`src/rtl/uart_cmd_master.sv`:
```
// Host-side UART command initiator: frames one command onto a TX byte
// stream, then gathers the response bytes with an inter-byte timeout.
module uart_cmd_master #(
    parameter logic [7:0] WR_CMD      = 8'hAA,
    parameter logic [7:0] RD_CMD      = 8'hBB,
    parameter logic [7:0] ALU_OP_CMD  = 8'hCC,
    parameter logic [7:0] ALU_NOP_CMD = 8'hDD,
    parameter int TIMEOUT_WIDTH = 16,
    parameter logic [TIMEOUT_WIDTH-1:0] TIMEOUT_CYCLES = 16'hFFFF
) (
    input  logic        CLK,
    input  logic        RST,
    input  logic        CMD_VALID,
    output logic        CMD_READY,
    input  logic [1:0]  CMD_OP,
    input  logic [3:0]  CMD_ADDR,
    input  logic [7:0]  CMD_DATA_A,
    input  logic [7:0]  CMD_DATA_B,
    input  logic [3:0]  CMD_FUN,
    output logic [7:0]  TX_DATA,
    output logic        TX_VALID,
    input  logic        TX_READY,
    input  logic [7:0]  RX_DATA,
    input  logic        RX_VALID,
    output logic [15:0] RSP_DATA,
    output logic        RSP_VALID,
    output logic        RSP_TIMEOUT,
    output logic        BUSY
);

    typedef enum logic [1:0] {
        IDLE     = 2'd0,
        SEND     = 2'd1,
        WAIT_RSP = 2'd2
    } state_t;

    localparam logic [1:0] OP_WR  = 2'b00;
    localparam logic [1:0] OP_RD  = 2'b01;
    localparam logic [1:0] OP_ALU = 2'b10;

    localparam logic [TIMEOUT_WIDTH-1:0] TMO_LIM =
        TIMEOUT_CYCLES - TIMEOUT_WIDTH'(1);

    state_t state;
    state_t state_nxt;

    logic [1:0]  op_q;
    logic [3:0]  addr_q;
    logic [3:0]  fun_q;
    logic [7:0]  a_q;
    logic [7:0]  b_q;
    logic [1:0]  idx_q;
    logic        rx_cnt_q;
    logic [7:0]  rx0_q;
    logic [TIMEOUT_WIDTH-1:0] tmo_q;
    logic [15:0] rsp_data_q;
    logic        rsp_valid_q;
    logic        rsp_timeout_q;

    logic [7:0] frame_byte;
    logic [1:0] last_idx;
    logic       last_byte;
    logic       cmd_fire;
    logic       tx_fire;
    logic       rx_take;
    logic       rx_final;
    logic       expire;

    assign CMD_READY = (state == IDLE);
    assign BUSY      = (state != IDLE);
    assign TX_VALID  = (state == SEND);
    assign TX_DATA   = (state == SEND) ? frame_byte : 8'h00;
    assign RSP_DATA    = rsp_data_q;
    assign RSP_VALID   = rsp_valid_q;
    assign RSP_TIMEOUT = rsp_timeout_q;

    assign cmd_fire  = CMD_VALID && CMD_READY;
    assign tx_fire   = (state == SEND) && TX_READY;
    assign last_byte = (idx_q == last_idx);
    assign rx_take   = (state == WAIT_RSP) && RX_VALID;
    assign rx_final  = rx_take && ((op_q == OP_RD) || rx_cnt_q);
    // A byte arriving on the expiry cycle takes priority over the timeout.
    assign expire    = (state == WAIT_RSP) && !RX_VALID
                       && (tmo_q == TMO_LIM);

    always_comb begin
        last_idx = 2'd1;
        unique case (op_q)
            OP_WR:   last_idx = 2'd2;
            OP_RD:   last_idx = 2'd1;
            OP_ALU:  last_idx = 2'd3;
            default: last_idx = 2'd1;
        endcase
    end

    always_comb begin
        frame_byte = 8'h00;
        unique case (op_q)
            OP_WR: begin
                unique case (idx_q)
                    2'd0:    frame_byte = WR_CMD;
                    2'd1:    frame_byte = {4'h0, addr_q};
                    default: frame_byte = a_q;
                endcase
            end
            OP_RD: begin
                frame_byte = (idx_q == 2'd0) ? RD_CMD : {4'h0, addr_q};
            end
            OP_ALU: begin
                unique case (idx_q)
                    2'd0:    frame_byte = ALU_OP_CMD;
                    2'd1:    frame_byte = a_q;
                    2'd2:    frame_byte = b_q;
                    default: frame_byte = {4'h0, fun_q};
                endcase
            end
            default: begin
                frame_byte = (idx_q == 2'd0) ? ALU_NOP_CMD : {4'h0, fun_q};
            end
        endcase
    end

    always_ff @(posedge CLK or posedge RST) begin
        if (RST) begin
            state <= IDLE;
        end else begin
            state <= state_nxt;
        end
    end

    always_comb begin
        state_nxt = state;
        unique case (state)
            IDLE: begin
                if (cmd_fire) state_nxt = SEND;
            end
            SEND: begin
                if (tx_fire && last_byte) begin
                    state_nxt = (op_q == OP_WR) ? IDLE : WAIT_RSP;
                end
            end
            WAIT_RSP: begin
                if (rx_final || expire) state_nxt = IDLE;
            end
            default: state_nxt = IDLE;
        endcase
    end

    always_ff @(posedge CLK or posedge RST) begin
        if (RST) begin
            op_q          <= 2'b00;
            addr_q        <= 4'h0;
            fun_q         <= 4'h0;
            a_q           <= 8'h00;
            b_q           <= 8'h00;
            idx_q         <= 2'd0;
            rx_cnt_q      <= 1'b0;
            rx0_q         <= 8'h00;
            tmo_q         <= '0;
            rsp_data_q    <= 16'h0000;
            rsp_valid_q   <= 1'b0;
            rsp_timeout_q <= 1'b0;
        end else begin
            rsp_valid_q   <= 1'b0;
            rsp_timeout_q <= 1'b0;
            if (cmd_fire) begin
                op_q     <= CMD_OP;
                addr_q   <= CMD_ADDR;
                fun_q    <= CMD_FUN;
                a_q      <= CMD_DATA_A;
                b_q      <= CMD_DATA_B;
                idx_q    <= 2'd0;
                rx_cnt_q <= 1'b0;
                rx0_q    <= 8'h00;
                tmo_q    <= '0;
            end
            if (tx_fire) begin
                if (last_byte) begin
                    idx_q <= 2'd0;
                    tmo_q <= '0;
                    if (op_q == OP_WR) begin
                        rsp_valid_q <= 1'b1;
                        rsp_data_q  <= 16'h0000;
                    end
                end else begin
                    idx_q <= idx_q + 2'd1;
                end
            end
            if (rx_take) begin
                tmo_q <= '0;
                if (rx_final) begin
                    rsp_valid_q <= 1'b1;
                    rsp_data_q  <= (op_q == OP_RD) ? {8'h00, RX_DATA}
                                                   : {RX_DATA, rx0_q};
                end else begin
                    rx0_q    <= RX_DATA;
                    rx_cnt_q <= 1'b1;
                end
            end else if (expire) begin
                rsp_timeout_q <= 1'b1;
                rsp_data_q    <= {8'h00, rx0_q};
            end else if (state == WAIT_RSP) begin
                tmo_q <= tmo_q + TIMEOUT_WIDTH'(1);
            end
        end
    end

endmodule

```
`config.mk`:
```
export PLATFORM = asap7
export DESIGN_NAME = uart_cmd_master
export DESIGN_NICKNAME = d
export VERILOG_FILES = /design/src/rtl/uart_cmd_master.sv
export SDC_FILE = /design/constraint.sdc
export NUM_CORES = 1
export LEC_CHECK = 0
export BUFFER_PORTS_ARGS = -buffer_cell BUFx3_ASAP7_75t_R
export CAP_MARGIN = 5
export CORE_UTILIZATION = 39
export CORNER = WC
export DETAILED_ROUTE_END_ITERATION = 12
export GPL_TIMING_DRIVEN = 0
export PLACE_DENSITY = 0.7
export SLEW_MARGIN = 10
export SYNTH_ARGS = -nofsm -noshare
export SYNTH_HDL_FRONTEND = slang
export SYNTH_SLANG_ARGS = --single-unit
```
`constraint.sdc`:
```
# times in ps, capacitances in fF
create_clock -name CLK -period 1210 [get_ports CLK]
set_input_delay 121 -clock CLK [delete_from_list [all_inputs] [get_ports CLK]]
set_output_delay 121 -clock CLK [all_outputs]
set_load 5 [all_outputs]
```
==> results.md, run 1 <==
* Status: finished, final reports clean
* Worst path arrival time at 564 ps
* CTS HTree Levels at 3
* Worst-path clk slew at approximately 36 ps
* Startpoint of the worst register-to-register path: tmo_q[7]
* GR Util All Layers at slightly below 8%
* # fillers at around 800
* Startpoint types: register
* Clock root buffer master: BUFx4
* Area after DPL at about 73 sq um
* Final Instance Area at between 70 and 80 sq um
* Fin. max-slew vios at 0
* Share of cells above drive strength 1 at between 30 and 40%
* Leak Pwr at between 0.7 and 0.8 uW
* Worst-margin pin slew at roughly 130 ps
* Peak Freq at about 1500 MHz
* Peak VDD IR at 943 uV
* Layout area overhead at 22.8%
* Postcts setup bufs at 0
* Top cells by count, synth: 73 x DFFASRHQNx1, 58 x INVx1, 48 x OA21x2
* Worst R2R Path Depth at 8
* # IOs at between 60 and 70
* Kind of critical path: register to primary output
* Ys Warns at 1
* Reg2reg setup slack at 669 ps
* Final count of hold timing violations at 0
* Largest cells by area after synthesis: DFFASRHQNx1 45%, OA21x2 8.0%, AO21x1 4.6%, INVx1 4.2%, NAND2x1 4.2%
* Fin crit share at a little under three fifths
* Final setup violation count at 0
* WP data required at roughly 1100 ps
* Largest net degree at the start of global routing at 35
* Cell Area, Synth at about 61 sq um
* Final #Nets at between 600 and 700
* Async SR Flop Fraction at 100%
* Reg-to-reg endpoint: RSP_DATA[14]
* Die H at 14.5 um
* Pwr dens at ~3900 nW/um^2
* Flop and latch count out of synthesis at 73
* Slew HR at between 50 and 60%
* Unrepaired setup endpoints after global routing: no
* Die W at 14.5 um
* Total chip power at about 290 uW
* Routed Antenna Nets at 0
* DR WL/cell at slightly below 2 um
* CP Cell Sequence: BUFx2, INVx1, BUFx2, BUFx2, OAI21x1, AO21x1, OA211x2, BUFx2, BUFx3
* Clock Path Buffers at 2
* Max incr delay on CP at 89 ps
* Detailed Place HPWL at 988 um
* Starting Density at about two fifths
* Total gr overflow at 0
* Finished Core Util at 49.5%
* Register area share after synthesis at 45.5%
* Hold buffers post-CTS at 0
* Synth Instances at roughly 440
* DRC viols at 0
* DRT iter0 DRCs at approximately 120
* Crit-path max FO at 10
* Post-CTS resize count at 0
* PortBufs at between 60 and 70
* Clock sink total at between 70 and 80
* Total Die Area at approximately 210 sq um
* Synth Flop Type: DFFASRHQNx1
* Ant diodes at 0
* Share of Yosys cell area claimed by the top area cell type at 45.5%
* First-pass GRT wire length at roughly 2100 um
* RePlAce Congestion at about 0.57
* CORE AREA at ~150 sq um
* Area leader, netlist: DFFASRHQNx1
* Worst-skew pair later-pin latency at 94 ps
* Clock buffer count from CTS at 9
* Final min period at 685 ps
* Critical path endpoint category: primary output
* Max Cap Viol at 0
* Yosys cell types at 34
* Most used cell, CP: BUFx2
* Slowest stage cell, crit path: DFFASRHQNx1
* Pre-antenna DRT Iters at 4
* Total negative slack at 0 ps
* Top-count cell post-synth: DFFASRHQNx1
* Number of global-route vias before repair at approximately 4.3k
* Syn Area/Cell at approximately 0.14 sq um
* Std cell rows at 45
* Clock skew at 8.14 ps
* WL final at 1340 um
* Drt via density at 6.88
* HP Class: input pin to async pin
* Via count at roughly 4.7k
* CTS tree: done
[stage by stage]
stage               hold WS (ps)  std cells  setup slack (ps)
floorplan                   99.0        510               698
global placement             104        667               630
detailed placement           104        669               636
finish                      28.7        685               525
global route                22.6        685               504
CTS                         26.7        685               527
[state kept, by name (all words and copies together) (netlist names)]
signal       count
RSP_VALID        1
fun_q            4
tmo_q           16
rx_cnt_q         1
addr_q           4
state            2
op_q             2
RSP_TIMEOUT      1
b_q              8
RSP_DATA        16
idx_q            2
a_q              8
rx0_q            8
[report_power, final]
| group | total, uW | switching [uW] | internal [uW] | leakage [uW] |
|---|---|---|---|---|
| registers | 87.1 | 13.6 | 73.3 | 0.158 |
| clock network | 35.0 | 18.8 | 16.2 | 0.0250 |
| logic | 168 | 89.1 | 78.3 | 0.614 |
[critical path: cells and delay by family, from the launching register on]
| family | cells | cell delay, ps |
|---|---|---|
| AOI/OAI and AO/OA | 3 | 105 |
| buffers and inverters | 6 | 273 |
| DFF | 1 | 89 |
[logic make-up (layout without fill, tap and decap cells)]
kind of cell | Yosys count | count (layout) | share of synthesized area (%)
AO/OA/AOI/OAI | 137 | 137 | 24.6
XOR/XNOR | 3 | 3 | 0.790
buffers and inverters | 96 | 181 | 8.96
flip-flops | 73 | 73 | 45.5
other | 1 | 73 | 0.0719
AND/OR/NAND/NOR | 128 | 128 | 20.2
[worst max path at each step]
| stage | startpoint | endpoint | slack [ps] | cells past startpoint |
|---|---|---|---|---|
| after floorplan | op_q[0] | TX_DATA[2] | 698 | 8 |
| after global placement | RST | fun_q[1] | 630 | 2 |
| after detailed placement | op_q[0] | TX_DATA[2] | 636 | 9 |
| after CTS | op_q[0] | TX_DATA[2] | 527 | 9 |
| after global routing | op_q[0] | TX_DATA[2] | 504 | 9 |
| final | op_q[0] | TX_DATA[2] | 525 | 9 |
[area by class of cell]
class	count	area, sq um	area share, %
buffer	37	2.80	3.74
timing repair buffer	69	6.50	8.70
clock buffer	14	1.41	1.89
sequential	73	27.7	37.0
clock inverter	2	0.146	0.195
inverter	59	2.70	3.61
multi-input combinational	268	27.7	37.1
tap	90	2.62	3.51
tie	73	3.19	4.27
[cells in the final DEF, fill, tap and decap left out, types with 2 or more instances in the layout]
cell type / instances
DFFASRHQNx1: 73
TIEHIx1: 73
BUFx3: 69
INVx1: 57
OA21x2: 48
BUFx2: 38
AO21x1: 32
NAND2x1: 29
OR3x1: 20
AND3x1: 14
OR2x2: 13
AO32x1: 13
AND2x2: 12
OA211x2: 12
OAI21x1: 10
BUFx4: 9
NOR2x1: 8
NOR3x1: 8
AO221x1: 8
AND4x1: 7
AOI21x1: 6
OR4x1: 5
OR3x2: 4
OR5x1: 4
OAI22x1: 4
XOR2x2: 3
AOI211x1: 2
INVx3: 2
BUFx16f: 2
[metal layers]
| layer | track usage [%] | routed length (um) | vias to the layer above |
|---|---|---|---|
| M7 | 0 | 0 | - |
| M6 | 0 | 0 | 0 |
| M5 | 3.10 | 54 | 0 |
| M4 | 2.34 | 141 | 56 |
| M3 | 15.5 | 660 | 360 |
| M2 | 17.9 | 480 | 2561 |
| M1 | - | - | 1738 |
(Power assumes the default switching activity.)
==> run 2, diff against run 1 <==
==> constraint.sdc (replaced) <==
# times in ps, capacitances in fF
create_clock -name CLK -period 670 [get_ports CLK]
set_input_delay 67 -clock CLK [delete_from_list [all_inputs] [get_ports CLK]]
set_output_delay 67 -clock CLK [all_outputs]
set_load 5 [all_outputs]
==> run 2 against run 1 <==
  * Via count increased by 2.8%
  * Clock skew down 0.58 ps
  * Combinational power up 82%
  * Cell count rose by 5.1%
  * Non-clock buffer count grew 35
  * Clock-buffer cell count stayed put
  * Sequential power grew 80%
  * Sequential share of layout area decreased by 1.2 points
  * Register-to-register slack got worse by 540 ps
  * Critical path type unchanged
  * Highest routed layer unchanged
==> results.md, run 2 (same netlist as run 1, synthesis figures left out) <==
* Status: finished, final reports clean
* Final #Nets at 664
* Startpoint types: register
* Largest net degree at the start of global routing at 35
* Pre-antenna DRT Iters at 5
* Most frequent cells in the layout: 73 x DFFASRHQNx1, 73 x TIEHIx1, 73 x BUFx2
* Total gr overflow at 0
* Worst hold slack at between 5 and 6 ps
* Slew HR at slightly below 60%
* Worst-skew pair later-pin latency at ~94 ps
* Final count of hold timing violations at 0
* Reg power frac at between 20% and 30%
* Internal power at about 300 uW
* Switching pwr at ~220 uW
* Unrepaired setup endpoints after global routing: no
* GRT M3 Usage at between 10% and 20%
* DRT iter0 DRCs at about 120
* Clock skew at 7.57 ps
* Drt via density at ~6.7
* # IOs at ~70
* Max Cap Viol at 0
* Clock root buffer master: BUFx4
* Top Usage Layer GRT: M2
* CTS tree: done
* Total Die Area at 210 sq um
* Worst-path clk slew at around 35 ps
* Share of cells above drive strength 1 at about two fifths
* Routed Antenna Nets at 0
* Final setup violation count at 0
* M2 usage at a little under a fifth
* Total chip power at 526 uW
* PortBufs at 67
* Fin. max-slew vios at 0
* M4 usage at 2.30%
* Via count at slightly below 5k
* Clock buffer count from CTS at 9
* Detailed Place HPWL at approximately 1000 um
* CTS HTree Levels at 3
* Worst-margin pin slew at around 130 ps
* Fin crit share at between 90% and 100%
* Postcts setup bufs at 0
* Worst path arrival time at ~560 ps
* Crit-path max FO at 10
* Switch share at 41.9%
* RePlAce Congestion at around 0.57
* Layout area overhead at 27.0%
* Clk network pwr share at a little under an eighth
* DR WL/cell at between 1.5 and 2 um
* Fin worst setup slack at between 40 and 50 ps
* HP Class: input pin to register
* GR Util All Layers at under 10%
* Comb pwr share at 58.1%
* WP data required at 603 ps
* CORE AREA at around 150 sq um
* WL final at between 1000 and 1500 um
* Ant diodes at 0
* Critical path endpoint category: primary output
* Die H at 14.5 um
* Starting Density at 40.3%
* Kind of critical path: register to primary output
* Leak Pwr at ~0.83 uW
* Number of global-route vias before repair at around 4.4k
* Post-CTS resize count at 0
* First-pass GRT wire length at between 2000 and 2500 um
* Pwr dens at 6810 nW/um^2
* Post-place setup slack at approximately 150 ps
* Total negative slack at 0 ps
* Std cell rows at between 40 and 50
* DRC viols at 0
* Final min period at between 600 and 700 ps
* Clock Path Buffers at 2
* Hold buffers post-CTS at 18
* Peak Freq at around 1600 MHz
* Peak VDD IR at around 1700 uV
* Clock sink total at 73
* Die W at about 14 um
==> run 2: cell count changes in the layout (fill, tap and decap cells not counted), sizes merged <==
cell  delta
BUF     +35
==> run 2: area by class of cell <==
type / instances / area [sq um]
tap: 90 / 2.62
clock inverter: 2 / 0.146
fill: 799 / 73.6
tie: 73 / 3.19
sequential: 73 / 27.7
clock buffer: 14 / 1.41
inverter: 59 / 2.70
timing repair buffer: 104 / 9.05
buffer: 37 / 2.80
multi-input combinational: 268 / 27.7
==> run 2: final timing paths <==
kind	start	endpoint	slack, ps	depth (start not counted)
hold reg to reg	b_q[6]	b_q[6]	104	2
hold / removal	RX_DATA[2]	rx0_q[2]	6	2
max in group asynchronous	RST	addr_q[1]	517	6
min in group asynchronous	RST	RSP_DATA[13]	28	4
setup reg to reg	tmo_q[7]	RSP_DATA[14]	132	8
setup / recovery	op_q[0]	TX_DATA[2]	41	9
==> run 2: critical path, cell delays in order (launching register included) <==
cell,delay (ps)
DFFASRHQNx1,89
BUFx2,55
INVx1,30
BUFx2,56
BUFx2,65
OAI21x1,22
AO21x1,34
OA211x2,49
BUFx2,31
BUFx3,35
==> run 2: through the flow <==
stage | cell area [sq um] | utilization [%] | std cells
2_1_floorplan | 64.0 | - | 510
3_3_place_gp | 72.5 | 48.0 | 667
3_5_place_dp | 73.2 | 48.5 | 669
4_1_cts | 76.1 | 50.4 | 703
5_1_grt | 77.3 | 51.2 | 720
6_report | 77.3 | 51.2 | 720
==> run 2: metal layers <==
metal	up-vias	wire length [um]	part of all wire (%)
M7	-	0	0
M6	0	0	0
M5	0	54	4.0
M4	59	135	9.9
M3	325	676	50
M2	2657	496	36
M1	1808	-	-
==> run 2: power groups by stage <==
stage,sequential [uW],combinational (uW),clock (uW)
2_1_floorplan,156,240,0
3_3_place_gp,159,298,0
3_5_place_dp,160,301,0
4_1_cts,157,304,64.1
5_1_grt,159,319,67.7
6_report,157,306,63.2
==> run 3, diff against run 2 <==
--- a/config.mk
+++ b/config.mk
@@ -7,12 +7,12 @@
 export LEC_CHECK = 0
 export BUFFER_PORTS_ARGS = -buffer_cell BUFx3_ASAP7_75t_R
 export CAP_MARGIN = 5
-export CORE_UTILIZATION = 39
+export CORE_UTILIZATION = 58
 export CORNER = WC
 export DETAILED_ROUTE_END_ITERATION = 12
 export GPL_TIMING_DRIVEN = 0
-export PLACE_DENSITY = 0.7
-export SLEW_MARGIN = 10
+export PLACE_DENSITY = 0.92
+export SLEW_MARGIN = 0
 export SYNTH_ARGS = -nofsm -noshare
 export SYNTH_HDL_FRONTEND = slang
 export SYNTH_SLANG_ARGS = --single-unit
==> run 3 against run 2 <==
  * Clock power fell by 12%
  * Critical path depth unchanged
  * Cell area decreased by 0.96%
  * Critical endpoint unchanged
  * Cell count decreased by 2.4%
  * Via count increased by 1.3%
  * Critical path type unchanged
  * Die area decreased by 29%
  * Combinational power hardly changed
  * Clock-buffer cell count down 2
==> results.md, run 3 (same netlist as run 1, synthesis figures left out) <==
* Critical path endpoint category: primary output
* Total Die Area at 150 sq um
* Largest net degree at the start of global routing at 30
* CTS HTree Levels at 3
* Clock skew at 9.76 ps
* HP Class: input pin to async pin
* First-pass GRT wire length at ~2200 um
* Fin. max-slew vios at 0
* Starting Density at about three fifths
* Pwr dens at 6790 nW/um^2
* Worst-margin pin slew at 134 ps
* Peak Freq at between 1500 and 2000 MHz
* Final count of hold timing violations at 0
* Final Instance Area at between 70 and 80 sq um
* Die H at between 10 and 15 um
* Clock buffer count from CTS at 9
* Post-CTS resize count at 0
* Status: finished, final reports clean
* Clock root buffer master: BUFx2
* Share of cells above drive strength 1 at around 40%
* WL final at between 1000 and 1500 um
* Total gr overflow at 0
* Total negative slack at 0 ps
* Pre-antenna DRT Iters at 4
* Final min period at approximately 650 ps
* Routed Antenna Nets at 0
* Final #Nets at between 600 and 700
* RePlAce Congestion at between 0.5 and 0.6
* CORE AREA at a little over 100 sq um
* Die W at about 12 um
* Max incr delay on CP at approximately 95 ps
* GR Util All Layers at 11.5%
* CP Cell Sequence: BUFx2, INVx1, BUFx2, BUFx2, OAI21x1, AO21x1, OA211x2, BUFx2, BUFx3
* Detailed Place HPWL at 974 um
* DR WL/cell at 1.92 um
* Unrepaired setup endpoints after global routing: no
* Most used cell, CP: BUFx2
* DRC viols at 0
* Slowest stage cell, crit path: DFFASRHQNx1
* Leak Pwr at 0.825 uW
* Final setup violation count at 0
* Peak VDD IR at roughly 3300 uV
* Kind of critical path: register to primary output
* Std cell rows at 37
* Number of global-route vias before repair at approximately 4.8k
* PortBufs at 67
* Slew HR at slightly below 60%
* Worst path arrival time at about 580 ps
* Via count at 4912
* Worst-path clk slew at roughly 55 ps
* # fillers at a little under 500
* Drt via density at about 7
* # IOs at 68
* Max Cap Viol at 0
* Startpoint types: register
* Worst-skew pair later-pin latency at slightly below 100 ps
* Most frequent cells in the layout: 80 x BUFx2, 73 x DFFASRHQNx1, 73 x TIEHIx1
* Clock sink total at between 70 and 80
* CTS tree: done
* Most common cell after layout, fill and taps aside: BUFx2
* Ant diodes at 0
* Total chip power at about 520 uW
* Area after DPL at 72.7 sq um
* Fin crit share at ~97%
* Crit-path max FO at 10
* WP data required at around 600 ps
* Layout area overhead at 25.8%
* Clock Path Buffers at 2
* DRT iter0 DRCs at 134
[run 3: cell count changes in the layout (fill, tap and decap cells not counted)]
cell / delta
BUFx10: +1
BUFx12f: +1
BUFx16f: -1
BUFx2: +7
BUFx4: -9
INVx3: +1
INVx4: -1
[run 3: metal layers]
metal / part of all wire, % / wire (um) / GRT usage [%]
M2: 31 / 414 / 23.4
M3: 53 / 714 / 24.7
M4: 12 / 157 / 3.02
M5: 4.8 / 65 / 5.00
M6: 0 / 0 / 0
M7: 0 / 0 / 0
[run 3: repair_timing]
| item | 4_1_cts | 5_1_grt |
|---|---|---|
| hold buffers | 35 | 1 |
| setup buffers | 0 | 0 |
| endpoints found under the hold margin | 58 | 1 |
[run 3: through the flow]
| step | hold WS [ps] | utilization, % | setup WS, ps | cells |
|---|---|---|---|---|
| after global placement | 105 | 70.7 | 152 | 651 |
| after global routing | 1.79 | 75.1 | 1.13 | 703 |
| final | 7.75 | 75.1 | 20.7 | 703 |
| after CTS | 0.862 | 75.0 | 28.7 | 702 |
| after floorplan | 77.6 | - | 187 | 510 |
| after detailed placement | 101 | 71.3 | 146 | 653 |
[run 3: final timing paths]
| check | from | endpoint | slack, ps | depth (start not counted) |
|---|---|---|---|---|
| max in group asynchronous | RST | b_q[4] | 510 | 5 |
| min in group CLK | RX_VALID | tmo_q[15] | 14 | 3 |
| worst min register to register | fun_q[3] | fun_q[3] | 106 | 2 |
| worst min-delay path | RST | RSP_DATA[0] | 8 | 3 |
| worst max register to register | tmo_q[7] | RSP_DATA[14] | 134 | 8 |
| worst max-delay path | op_q[0] | TX_DATA[2] | 21 | 9 |
[run 3: final cells by class]
type                    count  area (sq um)  share of cell area [%]
inverters                  59          2.68                    3.50
repair buffers            105          9.07                    11.8
clock buffers              12          1.14                    1.49
tie cells                  73          3.19                    4.17
multi-input cells         268          27.7                    36.2
plain buffers              37          2.80                    3.66
flip-flops and latches     73          27.7                    36.1
clock inverters             2         0.146                   0.190
well taps                  74          2.16                    2.82
[run 3: worst max-delay path: cells and delay by family, from the launching register on]
family | cells | cell delay (ps)
AO/OA/AOI/OAI | 3 | 110
flip-flops | 1 | 95
buffers and inverters | 6 | 276
[run 3: where the power goes]
| group | switching, uW | internal [uW] |
|---|---|---|
| Sequential | 25.3 | 132 |
| Clock | 33.2 | 22.5 |
| Combinational | 163 | 143 |
